## src/rtl/rf_access_arbiter_pkg.sv

```systemverilog
// Shared encodings for the register-file access arbiter: operation codes,
// FSM states and default datapath widths.
package rf_access_arbiter_pkg;

    localparam int DATA_W_DEF = 16;
    localparam int ADDR_W_DEF = 3;

    typedef enum logic [1:0] {
        OP_READ  = 2'b00,
        OP_WRITE = 2'b01,
        OP_MOVE  = 2'b10,
        OP_RSVD  = 2'b11
    } op_e;

    typedef enum logic [2:0] {
        IDLE  = 3'd0,
        RD    = 3'd1,
        WR    = 3'd2,
        MV_RD = 3'd3,
        MV_WR = 3'd4,
        DONE  = 3'd5
    } state_e;

endpackage

```

## src/rtl/rr_arbiter2.sv

```systemverilog
// Two-way round-robin selector: a lone request wins outright, a tie goes to
// the requester that was not granted last.
module rr_arbiter2 (
    input  logic [1:0] req,
    input  logic       last,
    output logic [1:0] grant
);

    // NOTE: every always_comb output gets a default first so no path can infer a latch.
    always_comb begin
        grant = req;
        if (req == 2'b11) begin
            grant = last ? 2'b01 : 2'b10;
        end
    end

endmodule

```

## src/rtl/rf_access_arbiter.sv

```systemverilog
// Arbitrates two requesters onto a single-port register file and sequences
// READ, WRITE and MOVE (read-then-write) operations through a small FSM.
module rf_access_arbiter
    import rf_access_arbiter_pkg::*;
#(
    parameter int DATA_W = DATA_W_DEF,
    parameter int ADDR_W = ADDR_W_DEF
) (
    input  logic              clk,
    input  logic              reset,
    input  logic [1:0]        req,
    input  logic [1:0]        op0,
    input  logic [1:0]        op1,
    input  logic [ADDR_W-1:0] src0,
    input  logic [ADDR_W-1:0] src1,
    input  logic [ADDR_W-1:0] dst0,
    input  logic [ADDR_W-1:0] dst1,
    input  logic [DATA_W-1:0] wdata0,
    input  logic [DATA_W-1:0] wdata1,
    output logic [1:0]        gnt,
    output logic [1:0]        done,
    output logic              err,
    output logic [DATA_W-1:0] rdata,
    output logic              busy,
    output logic [ADDR_W-1:0] rf_addr,
    output logic              R_L,
    output logic              R_E,
    output logic [DATA_W-1:0] rf_wdata,
    input  logic [DATA_W-1:0] rf_rdata
);

    state_e            state, state_nxt;
    op_e               op_q;
    logic [ADDR_W-1:0] src_q, dst_q;
    logic [DATA_W-1:0] wdata_q, temp_q, rdata_q;
    logic [1:0]        gnt_q;
    logic              last_q;

    logic [1:0]        win;
    logic              win_idx;
    op_e               win_op;
    logic              start;

    rr_arbiter2 u_rr (
        .req   (req),
        .last  (last_q),
        .grant (win)
    );

    assign win_idx = win[1];
    assign win_op  = op_e'(win_idx ? op1 : op0);
    assign start   = (state == IDLE) && (|req);

    always_comb begin
        state_nxt = state;
        case (state)
            IDLE: begin
                if (|req) begin
                    case (win_op)
                        OP_READ:  state_nxt = RD;
                        OP_WRITE: state_nxt = WR;
                        OP_MOVE:  state_nxt = MV_RD;
                        default:  state_nxt = DONE;
                    endcase
                end
            end
            RD, WR, MV_WR: state_nxt = DONE;
            MV_RD:         state_nxt = MV_WR;
            DONE:          state_nxt = IDLE;
            default:       state_nxt = IDLE;
        endcase
    end

    // Write enable is also gated by reset so an in-flight write cannot land on the next edge.
    always_comb begin
        R_E      = 1'b0;
        R_L      = 1'b0;
        rf_addr  = '0;
        rf_wdata = '0;
        case (state)
            RD, MV_RD: begin
                R_E     = 1'b1;
                rf_addr = src_q;
            end
            WR: begin
                R_L      = ~reset;
                rf_addr  = dst_q;
                rf_wdata = wdata_q;
            end
            MV_WR: begin
                R_L      = ~reset;
                rf_addr  = dst_q;
                rf_wdata = temp_q;
            end
            default: ;
        endcase
    end

    assign gnt   = gnt_q;
    assign done  = (state == DONE) ? gnt_q : 2'b00;
    assign err   = (state == DONE) && (op_q == OP_RSVD);
    assign busy  = (state != IDLE);
    assign rdata = rdata_q;

    // NOTE: sequential state uses non-blocking assignments so every register samples pre-edge values.
    always_ff @(posedge clk or posedge reset) begin
        if (reset) begin
            state   <= IDLE;
            op_q    <= OP_READ;
            src_q   <= '0;
            dst_q   <= '0;
            wdata_q <= '0;
            temp_q  <= '0;
            rdata_q <= '0;
            gnt_q   <= 2'b00;
            last_q  <= 1'b1;
        end else begin
            state <= state_nxt;
            if (start) begin
                gnt_q   <= win;
                last_q  <= win_idx;
                op_q    <= win_op;
                src_q   <= win_idx ? src1 : src0;
                dst_q   <= win_idx ? dst1 : dst0;
                wdata_q <= win_idx ? wdata1 : wdata0;
            end else if (state == DONE) begin
                gnt_q <= 2'b00;
            end
            if (state == RD) begin
                rdata_q <= rf_rdata;
            end
            if (state == MV_RD) begin
                temp_q <= rf_rdata;
            end
        end
    end

endmodule

```

## config.mk

```make
export PLATFORM = ihp-sg13g2
export DESIGN_NAME = rf_access_arbiter
export DESIGN_NICKNAME = d
export VERILOG_FILES = /design/src/rtl/rf_access_arbiter_pkg.sv /design/src/rtl/rr_arbiter2.sv /design/src/rtl/rf_access_arbiter.sv
export SDC_FILE = /design/constraint.sdc
export NUM_CORES = 1
export LEC_CHECK = 0
export BUFFER_PORTS_ARGS = -buffer_cell sg13g2_buf_2
export CORE_MARGIN = 20
export CORE_UTILIZATION = 50
export DETAILED_ROUTE_END_ITERATION = 7
export PLACE_DENSITY = 0.8
export SLEW_MARGIN = 20
export SYNTH_ARGS = -nofsm -noshare
export SYNTH_HDL_FRONTEND = slang
export SYNTH_HIERARCHICAL = 1
export SYNTH_SLANG_ARGS = --single-unit
```

## constraint.sdc

```tcl
create_clock -name clk -period 1.8 [get_ports clk]
set_input_delay 0.18 -clock clk [delete_from_list [all_inputs] [get_ports clk]]
set_output_delay 0.18 -clock clk [all_outputs]
set_load 0.02 [all_outputs]
```

* After elaboration in Yosys (flattened, before gate mapping)
Index checks and enable logic that the tools add are counted.
** Word-level totals
- Bits in latches :: 0
- Output and inout port bits :: 43
- Register bits :: 62
- Memories :: 0
- Logic and storage cells :: 46
- ROM bits :: 0
- RAM bits :: 0
- Input bits :: 68
** Operators by class
- Multiply operators :: 0
- Order comparisons :: 0
- Add/sub/neg operators :: 0
- Divide/modulo/power cells :: 0
- Eq/ne operators :: 10
- Reduce and logical (&&, ||, !) cells :: 10
- Shifts and indexed selects :: 0
- Multiplexer cells :: 16
- Bitwise logic cells :: 1
** Operators by type and width (number)
- $pmux W16 S2 :: 1
- $pmux W3 S3 :: 2
- $mux W16 :: 1
- $mux W2 :: 6
- $mux W3 :: 3
- $eq A2 B2 Y1 const B :: 3
- $eq A3 B2 Y1 const B :: 2
- $eq A3 B3 Y1 const B :: 2
- $pmux W3 S2 :: 1
- $reduce_or A2 Y1 :: 3
- $eq A3 B1 Y1 const B :: 1
- $logic_not A3 Y1 :: 1
- $reduce_bool A3 Y1 :: 1
- $reduce_or A3 Y1 :: 1
- $eq A2 B1 Y1 const B :: 1
- $logic_and A1 B1 Y1 :: 2
- $logic_not A2 Y1 :: 1
- $mux W1 :: 2
- $ne A2 B1 Y1 const B :: 1
- $reduce_bool A2 Y1 :: 1
- $not A1 Y1 :: 1

* Depth between registers and ports, before layout
Gate-level depths: netlist of the first run.
- Depth after elaboration :: 7
- Mapped depth :: 7
- Mapped depth without buffers :: 6

* Modules after synthesis
Netlist of the first run, hierarchy kept.
** Modules (own cells, without submodules)
- rf_access_arbiter :: times used 1, cells an instance 294, area an instance 5562.2 um2, seq. area each 3037.3 um2
- rr_arbiter2 :: times used 1, cells an instance 4, area an instance 32.7 um2, seq. area each 0.0 um2

* Least setup slack after synthesis of the first run
No wires, ideal clock.
- Kind :: register to output
- From :: register state[1]
- To :: output port R_L
- Arrival time :: 821 ps
- Required time :: 1620 ps
- Cell stages (with the launch flop) :: 6
- Buffers on the path :: 1
- Slack :: 799 ps
- Cells stage by stage :: dfrbpq_1 inv_1 nor3_2 buf_8 nor2_1 nor2_1
** Between the ends
- Longest elaborated chain between the ends :: 3
- Elaborated cells between the ends (all ways) :: 4
- Classes of those cells :: 2 x eq/ne; 1 x mux; 1 x reduce/logical
** RTL lines
- from (decl) :: line rf_access_arbiter.sv:32 : state_e state, state_nxt;
- from (signal assigned) :: line rf_access_arbiter.sv:118 : state <= state_nxt;
- $eq A3 B3 Y1 / $eq A3 B2 Y1 (equally long branches) :: line rf_access_arbiter.sv:80 : case (state)
- $reduce_or A2 Y1 (no line) *
- $mux W1 *
- to (decl) :: line rf_access_arbiter.sv:26 : output logic R_L,
Every way passes the cells marked *; elsewhere a longest branch is shown, timed or not.

* Worst setup path after layout of the first run
- From :: register state[0]
- To :: output port rf_addr[0]
** Between the ends
- Longest elaborated chain between the ends :: 3
- Elaborated cells between the ends (all ways) :: 7
- Classes of those cells :: 4 x eq/ne; 1 x mux; 2 x reduce/logical
** RTL lines
- $eq A3 B1 Y1, or another cell as far along :: line rf_access_arbiter.sv:80
- $reduce_or A2 Y1 (on tied branches)
- $pmux W3 S2 * :: line rf_access_arbiter.sv:80
- to (decl) :: line rf_access_arbiter.sv:25 : output logic [ADDR_W-1:0] rf_addr,
Marks and branches as above.

==> results of run 1 <==
==> per-layer routing <==
metal	vias up	track usage	part of all wire
Metal1	1365	-	-
Metal4	0	0	0.014
Metal5	-	0	0
Metal2	1146	0.214	0.58
Metal3	30	0.119	0.40
==> how the worst max path moves through the flow <==
stage / to / slack, ps / cells past startpoint
finish: rf_addr[0] / 160 / 7
global route: rf_wdata[11] / 40 / 7
detailed placement: wdata_q[6] / 460 / 7
global placement: rf_addr[0] / 540 / 7
CTS: rf_addr[0] / 130 / 7
floorplan: dst_q[0] / 320 / 1
==> logic make-up (layout without fill, tap and decap cells) <==
family	count (synthesis)	after routing	synth area share
muxes	33	33	0.107
buffers and inverters	42	191	0.0853
AOI/OAI and AO/OA	80	80	0.137
DFF	62	62	0.543
and+or+nand+nor	81	81	0.128
==> cells in the final DEF, fill, tap and decap left out <==
master / synthesis / final
and2_1: 29 / 29
nor2b_1: 1 / 1
and3_1: 4 / 4
nand2_1: 29 / 29
inv_1: 23 / 25
nor2b_2: 1 / 1
mux2_1: 33 / 33
buf_1: 4 / 37
a22oi_1: 19 / 19
buf_2: 3 / 112
a21oi_1: 26 / 26
nand2_2: 1 / 1
a221oi_1: 1 / 1
nand2b_1: 5 / 5
buf_8: 10 / 16
buf_4: 1 / 1
nor2_1: 4 / 4
nand3_1: 4 / 4
nor3_2: 3 / 3
o21ai_1: 34 / 34
dfrbpq_1: 62 / 62
==> critical path, delay by kind of cell, from the launching register on <==
kind	cells	cell delay [ps]
buffers and inverters	3	480
AO/OA/AOI/OAI	1	60
flip-flops	1	210
AND/OR/NAND/NOR	3	380
==> registers in the layout, indices dropped and copies added (netlist names) <==
| name | flops |
|---|---|
| op_q | 2 |
| last_q | 1 |
| temp_q | 16 |
| wdata_q | 16 |
| src_q | 3 |
| gnt | 2 |
| dst_q | 3 |
| rdata | 16 |
| state | 3 |
==> power by group <==
group	switching, uW	internal, uW
clock	380	671
sequential	228	2780
combinational	908	766
total	1520	4220
==> stage by stage <==
stage,instance area [sq um],std cells,power [uW]
after floorplan,5600,298,4250
after global placement,6530,428,4660
after detailed placement,6530,428,4720
after CTS,6930,447,5790
after global routing,6930,447,6020
final,6930,447,5730
==> layout make-up <==
class | instances | area share
clock buffers | 17 | 0.0565
clock inverters | 2 | 0.00157
inverters | 23 | 0.0181
multi-input cells | 194 | 0.300
flip-flops and latches | 62 | 0.438
repair buffers | 149 | 0.185
==> flow_summary.toml, run 1 <==
[run_status]
status = "complete, but fails checks"
violations = "max-fanout violations"

[cts]
numCtsBuffers = 17
postCtsSetupBuffers = 0
clk_pin_slew_ps = 30
htree_levels = 4
clockBufferDepth = 2
cts-root-buf = "buf_4"
hold_buffers = 0
cts_sinks = 62
cts_resized = 0
insertion_delay_ps = 330
cts_tree = "done"

[timing]
hold_viol_final = 0
min_period_over_period = 0.911
finalClockSkew_ps = 3.57
slew_violations = 0
fin_ws_ps = 161
rsz0062_at_grt = "false"
max_freq_ghz = 0.610
drv_fanout = 1
fin_tns_setup_ps = 0
post-route-min-period_ps = 1640
tightest_slew_ps = 349
hold_slack_ps = 47.0
relSlewSlack = 0.861
setup_violations = 0

[finish]
layout.nets = 515
fill_cells = 553
regArea_sq_mm = 0.00304
layout-drive-gt1-share = 0.300
area_growth_syn_to_layout_pct = 23.9
fin_util = 0.643
multiInputGateArea_sq_mm = 0.00208
antenna_cells = 0

[min_path]
whs_path_depth = 2
hp-class = "in -> reg"
hold_path_end = "rdata[3]"
min_from = "rf_rdata[3]"

[logic_synthesis]
yosys_most_used_dff = "dfrbpq_1"
yosysSeqAreaShare = 0.543
synth_cell_types = 22
synth_most_common_cell = "dfrbpq_1"
synth_seq_cells = 62
syn_avg_cell_area_sq_um = 18.8
syn-cell-area_sq_mm = 0.00560
synth_top_cell_area_share = 0.543
syn_inst = 298
synth_area_leader_cell = "dfrbpq_1"
synth.area.top_cells = "dfrbpq_1, mux2_1, o21ai_1, and2_1, a21oi_1"
yosysWarnings = 4
syn-num-nets = 366
synthTopCellsByCount = "dfrbpq_1, o21ai_1, mux2_1"

[power_and_ir_drop]
vdd_drop_max_v = 0.0149
p_leak_uw = 0.285
p_per_area_mw_per_mm2 = 827

[drt]
drt_iter0_drc = 128
wl_per_cell_um = 27.5
vias = 2541
drc = 0
route.metal3.wl_um = 4930
drt-vias-per-instance = 5.68
firstDrtPassIters = 4
ant_nets = 0
totalWireLength_um = 12300
wl_metal2_um = 7180
wl_metal4_um = 171

[floorplan]
start_util = 0.519
rows = 27
die_height_um = 146
die_w_um = 146
fp.coreArea_sq_mm = 0.0108
num_tap_cells = 0
design.die.area_sq_mm = 0.0213
ioPinCount = 111

[worst_setup_path]
required_ps = 1620
cp_max_fo = 8
cp_common_cell = "buf_1"
slowest_delay_ps = 210
r2r_slack_ps = 450
r2r-end = "wdata_q[6]"
critical_path.endpoint_type = "output port"
r2r_start = "state[2]"
arrival_ps = 1460
crit_slowest_cell = "dfrbpq_1"
critPathLaunchType = "register"
crit_path_start = "state[0]"
path_class = "reg -> out"
rr_worst_depth = 7
worstPathCellList = "buf_1 > nor2_1 > and2_1 > buf_1 > nand2_1 > o21ai_1 > buf_2"

[global_route]
grt_pass1_vias = 2739
grt_overflow_total = 0
grt_max_degree = 17
grt_pass1_wl_um = 18600
antenna_found_initial = 0
grt.total_usage = 0.0802

[place]
port_buffers = 110
dp_hpwl_um = 10200
gp_congestion = 0.561
post-place-ws_ps = 456

[job]
cap_violations = 0
Note: power is estimated with default switching activity, not from simulation.
==> run 2, diff against run 1 <==
--- a/config.mk
+++ b/config.mk
@@ -5,11 +5,10 @@
 export SDC_FILE = /design/constraint.sdc
 export NUM_CORES = 1
 export LEC_CHECK = 0
-export BUFFER_PORTS_ARGS = -buffer_cell sg13g2_buf_2
 export CORE_MARGIN = 20
-export CORE_UTILIZATION = 50
+export CORE_UTILIZATION = 45
 export DETAILED_ROUTE_END_ITERATION = 7
-export PLACE_DENSITY = 0.8
+export DONT_BUFFER_PORTS = 1
 export SLEW_MARGIN = 20
 export SYNTH_ARGS = -nofsm -noshare
 export SYNTH_HDL_FRONTEND = slang
==> run 2 against run 1 <==
Compared with the run above: worst setup slack got worse by 18 ps; core utilization shrank 11 points; clock power is essentially flat; critical path type unchanged; sequential cell count stayed put; first-iteration DRC count fell by 17%; the flow still finishes with violations (max-fanout violations); wire length shrank 4.6%; critical endpoint is now rf_wdata[0].
==> flow_summary.toml, run 2 (synthesis gave the netlist of run 1 again) <==
[drt]
drc = 0
route.metal3.wl_um = 5380
totalWireLength_um = 11700
vias = 2200
highest_layer = "Metal4"
drt_iter0_drc = 106
wl_metal4_um = 101
wl_metal2_um = 6230
ant_nets = 0
firstDrtPassIters = 4
wl_per_cell_um = 33.0
drt-vias-per-instance = 6.20

[place]
dp_hpwl_um = 9350
gp_congestion = 0.557
port_buffers = 0

[floorplan]
design.die.area_sq_mm = 0.0230
die_height_um = 152
ioPinCount = 111
start_util = 0.477
rows = 28
die_w_um = 152
num_tap_cells = 0
fp.coreArea_sq_mm = 0.0117

[worst_setup_path]
cp_top_family = "buffers and inverters"
endpoint = "rf_wdata[0]"
critical_path.endpoint_type = "output port"
required_ps = 1620
worstPathCellList = "buf_1 > nor2_1 > and2_1 > buf_1 > a22oi_1 > inv_1"
arrival_ps = 1480
cp_max_fo = 8
cp_common_cell = "buf_1"
r2r_slack_ps = 500
crit_buf_inv = 3
slowest_delay_ps = 220
crit_slowest_cell = "and2_1"
r2r-end = "wdata_q[3]"
path_class = "reg -> out"
crit_cells = 6
rr_worst_depth = 7
r2r_start = "last_q"
crit_path_start = "state[0]"
critPathLaunchType = "register"

[timing]
finalClockSkew_ps = 2.68
tightest_slew_ps = 312
slew_violations = 0
drv_fanout = 1
setup_violations = 0
relSlewSlack = 0.875
hold_viol_final = 0
rsz0062_at_grt = "false"
min_period_over_period = 0.921
post-route-min-period_ps = 1660
max_freq_ghz = 0.603
fin_tns_setup_ps = 0

[power_and_ir_drop]
p_per_area_mw_per_mm2 = 873
seqPwrFrac = 0.578
p_sw_uw = 1450
p_leak_uw = 0.385
swShare = 0.266
internal_power_uw = 4000
clkPwrFrac = 0.192
p_comb_frac = 0.229
vdd_drop_max_v = 0.00758

[cts]
cts_tree = "done"
cts_sinks = 62
cts-root-buf = "buf_4"
clk_pin_slew_ps = 30
insertion_delay_ps = 330
postCtsSetupBuffers = 0
htree_levels = 4
numCtsBuffers = 17
clockBufferDepth = 2

[finish]
layout-drive-gt1-share = 0.0732
layout.nets = 423
layout_common_cells = "dfrbpq_1, o21ai_1, mux2_1, buf_1"
final_common_cell = "dfrbpq_1"
antenna_cells = 0
fin_util = 0.532
area_growth_syn_to_layout_pct = 11.7

[min_path]
hp-class = "in -> reg"

[run_status]
status = "complete, but fails checks"
violations = "max-fanout violations"

[global_route]
grt_max_degree = 17
grt.total_usage = 0.0703
antenna_found_initial = 0
grt_pass1_vias = 2348
grt_overflow_total = 0
grt_pass1_wl_um = 17300

[job]
cap_violations = 0
## run 2: repair_timing
| item | in CTS | in global routing |
|---|---|---|
| gates resized for setup | 0 | 0 |
| hold endpoints to repair | 33 | 3 |
| hold buffers | 17 | 3 |
## run 2: metal layers
| layer | GRT usage | vias up |
|---|---|---|
| Metal2 | 0.170 | 998 |
| Metal3 | 0.117 | 19 |
| Metal4 | 0 | 0 |
| Metal5 | 0 | - |
| Metal1 | - | 1183 |
## run 2: through the flow
stage / hold WS (ps) / instance area, sq um / power (uW) / setup slack (ps) / cells
4_1_cts: 1.16 / 6200 / 5500 / 99.7 / 352
6_report: 10.7 / 6250 / 5450 / 143 / 355
2_1_floorplan: 261 / 5600 / 4250 / 325 / 298
5_1_grt: 0.653 / 6250 / 5740 / 12.9 / 355
3_5_place_dp: 275 / 5520 / 4410 / 462 / 316
3_3_place_gp: 273 / 5520 / 4390 / 519 / 316
## run 2: cell type report
class / count / area (sq um)
timing repair buffer: 57 / 602
multi-input combinational: 194 / 2080
inverter: 23 / 125
fill: 642 / 5490
clock inverter: 2 / 10.9
clock buffer: 17 / 392
sequential: 62 / 3040
## run 2: power groups by stage
stage	clock network, uW	logic, uW	registers [uW]
final	1050	1250	3150
after global routing	1130	1390	3210
after CTS	1070	1270	3160
after detailed placement	0	1230	3180
after global placement	0	1210	3170
after floorplan	0	1170	3080
## run 2: how the worst min path moves through the flow
stage / start / end / depth (start not counted)
floorplan: op_q[1] / op_q[1] / 2
global placement: op_q[0] / op_q[0] / 2
detailed placement: op_q[0] / op_q[0] / 2
CTS: src0[0] / src_q[0] / 2
global route: wdata0[14] / wdata_q[14] / 2
finish: dst0[2] / dst_q[2] / 2
==> run 3, diff against run 2 <==
--- a/config.mk
+++ b/config.mk
@@ -5,7 +5,8 @@
 export SDC_FILE = /design/constraint.sdc
 export NUM_CORES = 1
 export LEC_CHECK = 0
-export CORE_MARGIN = 20
+export ABC_CLOCK_PERIOD_IN_PS = 1800
+export CORE_ASPECT_RATIO = 1.1
 export CORE_UTILIZATION = 45
 export DETAILED_ROUTE_END_ITERATION = 7
 export DONT_BUFFER_PORTS = 1
==> run 3 against run 2 <==
Compared with the run above: the run still ends with max-fanout violations unresolved; core utilization down 0.29 points; critical path depth unchanged; die area is 6.5% lower; sequential share of layout area down 0.71 points; cell count rose by 1.7%; critical path type unchanged; critical endpoint is now rf_addr[0]; largest cell class unchanged.
==> flow_summary.toml, run 3 (synthesis gave the netlist of run 1 again) <==
[timing]
slew_violations = 0
hold_viol_final = 0
max_freq_ghz = 0.610
post-route-min-period_ps = 1640
tightest_slew_ps = 339
drv_fanout = 1
rsz0062_at_grt = "false"
min_period_over_period = 0.910
fin_tns_setup_ps = 0
relSlewSlack = 0.865
finalClockSkew_ps = 2.03
fin_ws_ps = 161
setup_violations = 0

[drt]
drt_iter0_drc = 115
drc = 0
vias = 2248
wl_per_cell_um = 31.7
drt-vias-per-instance = 6.23
firstDrtPassIters = 4
ant_nets = 0
totalWireLength_um = 11400

[worst_setup_path]
crit_slowest_cell = "buf_1"
crit_path_start = "state[0]"
required_ps = 1620
worstPathCellList = "buf_1 > nor2_1 > and2_1 > buf_1 > nand2_1 > o21ai_1"
r2r_slack_ps = 450
rr_worst_depth = 7
slowest_delay_ps = 230
cp_common_cell = "buf_1"
r2r-end = "wdata_q[11]"
critPathLaunchType = "register"
crit_cells = 6
cp_top_family = "simple AND/OR/NAND/NOR gates"
critical_path.endpoint_type = "output port"
path_class = "reg -> out"
r2r_start = "state[2]"
endpoint = "rf_addr[0]"
arrival_ps = 1460
crit_buf_inv = 2
cp_max_fo = 8

[global_route]
grt_pass1_wl_um = 17600
metal2_usage = 0.197
use_metal4 = 0
grt_pass1_vias = 2453
grt_overflow_total = 0
antenna_found_initial = 0
grt_max_degree = 17
grt.total_usage = 0.0757
grtUsagemetal3 = 0.114
grt.busiest_layer = "Metal2"

[floorplan]
rows = 30
fp.coreArea_sq_mm = 0.0120
die_w_um = 141
start_util = 0.467
die_height_um = 152
ioPinCount = 111
num_tap_cells = 0
design.die.area_sq_mm = 0.0215

[cts]
clk_pin_slew_ps = 30
insertion_delay_ps = 330
numCtsBuffers = 17
cts-root-buf = "buf_4"
postCtsSetupBuffers = 0
htree_levels = 4
cts_tree = "done"
cts_resized = 0
cts_sinks = 62
hold_buffers = 25
clockBufferDepth = 2

[finish]
layout.nets = 429
layout_common_cells = "dfrbpq_1, buf_1, o21ai_1, mux2_1"
final_common_cell = "dfrbpq_1"
fill_cells = 662
antenna_cells = 0
layout-drive-gt1-share = 0.0637
area_growth_syn_to_layout_pct = 13.3
design_area_sq_mm = 0.00634

[run_status]
violations = "max-fanout violations"
status = "complete, but fails checks"

[min_path]
hp-class = "in -> reg"

[place]
port_buffers = 0
dpl-instance-area_sq_mm = 0.00551
post-place-ws_ps = 461
dp_hpwl_um = 9150
gp_congestion = 0.524

[power_and_ir_drop]
p_per_area_mw_per_mm2 = 861
p_leak_uw = 0.394
vdd_drop_max_v = 0.00770

[job]
cap_violations = 0
run 3: worst min-delay path by stage:
stage | from | to | slack, ps | depth (start not counted)
3_5_place_dp | wdata_q[1] | wdata_q[1] | 280 | 2
4_1_cts | wdata0[13] | wdata_q[13] | 3 | 2
6_report | wdata0[13] | wdata_q[13] | 10 | 2
3_3_place_gp | wdata_q[4] | wdata_q[4] | 270 | 2
2_1_floorplan | op_q[1] | op_q[1] | 260 | 2
5_1_grt | dst0[2] | dst_q[2] | 3 | 2
run 3: worst register-to-register path, stage delays in order (launching register included):
cell and delay, ps:
dfrbpq_1 200, buf_1 150, nor3_2 190, o21ai_1 230
buf_2 170, buf_1 160, nand2_1 80, o21ai_1 50
run 3: routing by layer:
metal   wire length (um)  vias up
Metal5                 0        -
Metal4               167        0
Metal3              4760       22
Metal2              6500     1029
Metal1                 -     1197
run 3: metrics by stage:
stage	hold WS [ps]	instances	total power, uW	utilization
final	12.3	361	5460	0.530
after global routing	2.76	361	5740	0.530
after global placement	272	316	4380	0.460
after CTS	3.18	360	5500	0.528
after detailed placement	277	316	4410	0.460
after floorplan	261	298	4250	-
run 3: cell type report:
| cell class | count | area, sq um | area share |
|---|---|---|---|
| inverters | 23 | 125 | 0.0197 |
| clock inverters | 2 | 10.9 | 0.00172 |
| clock buffers | 17 | 392 | 0.0618 |
| repair buffers | 63 | 695 | 0.110 |
| flip-flops and latches | 62 | 3040 | 0.479 |
| multi-input cells | 194 | 2080 | 0.328 |
run 3: power breakdown:
group / total [uW] / internal (uW) / switching (uW)
Clock: 1040 / 672 / 369
Combinational: 1260 / 557 / 701
Sequential: 3160 / 2780 / 380
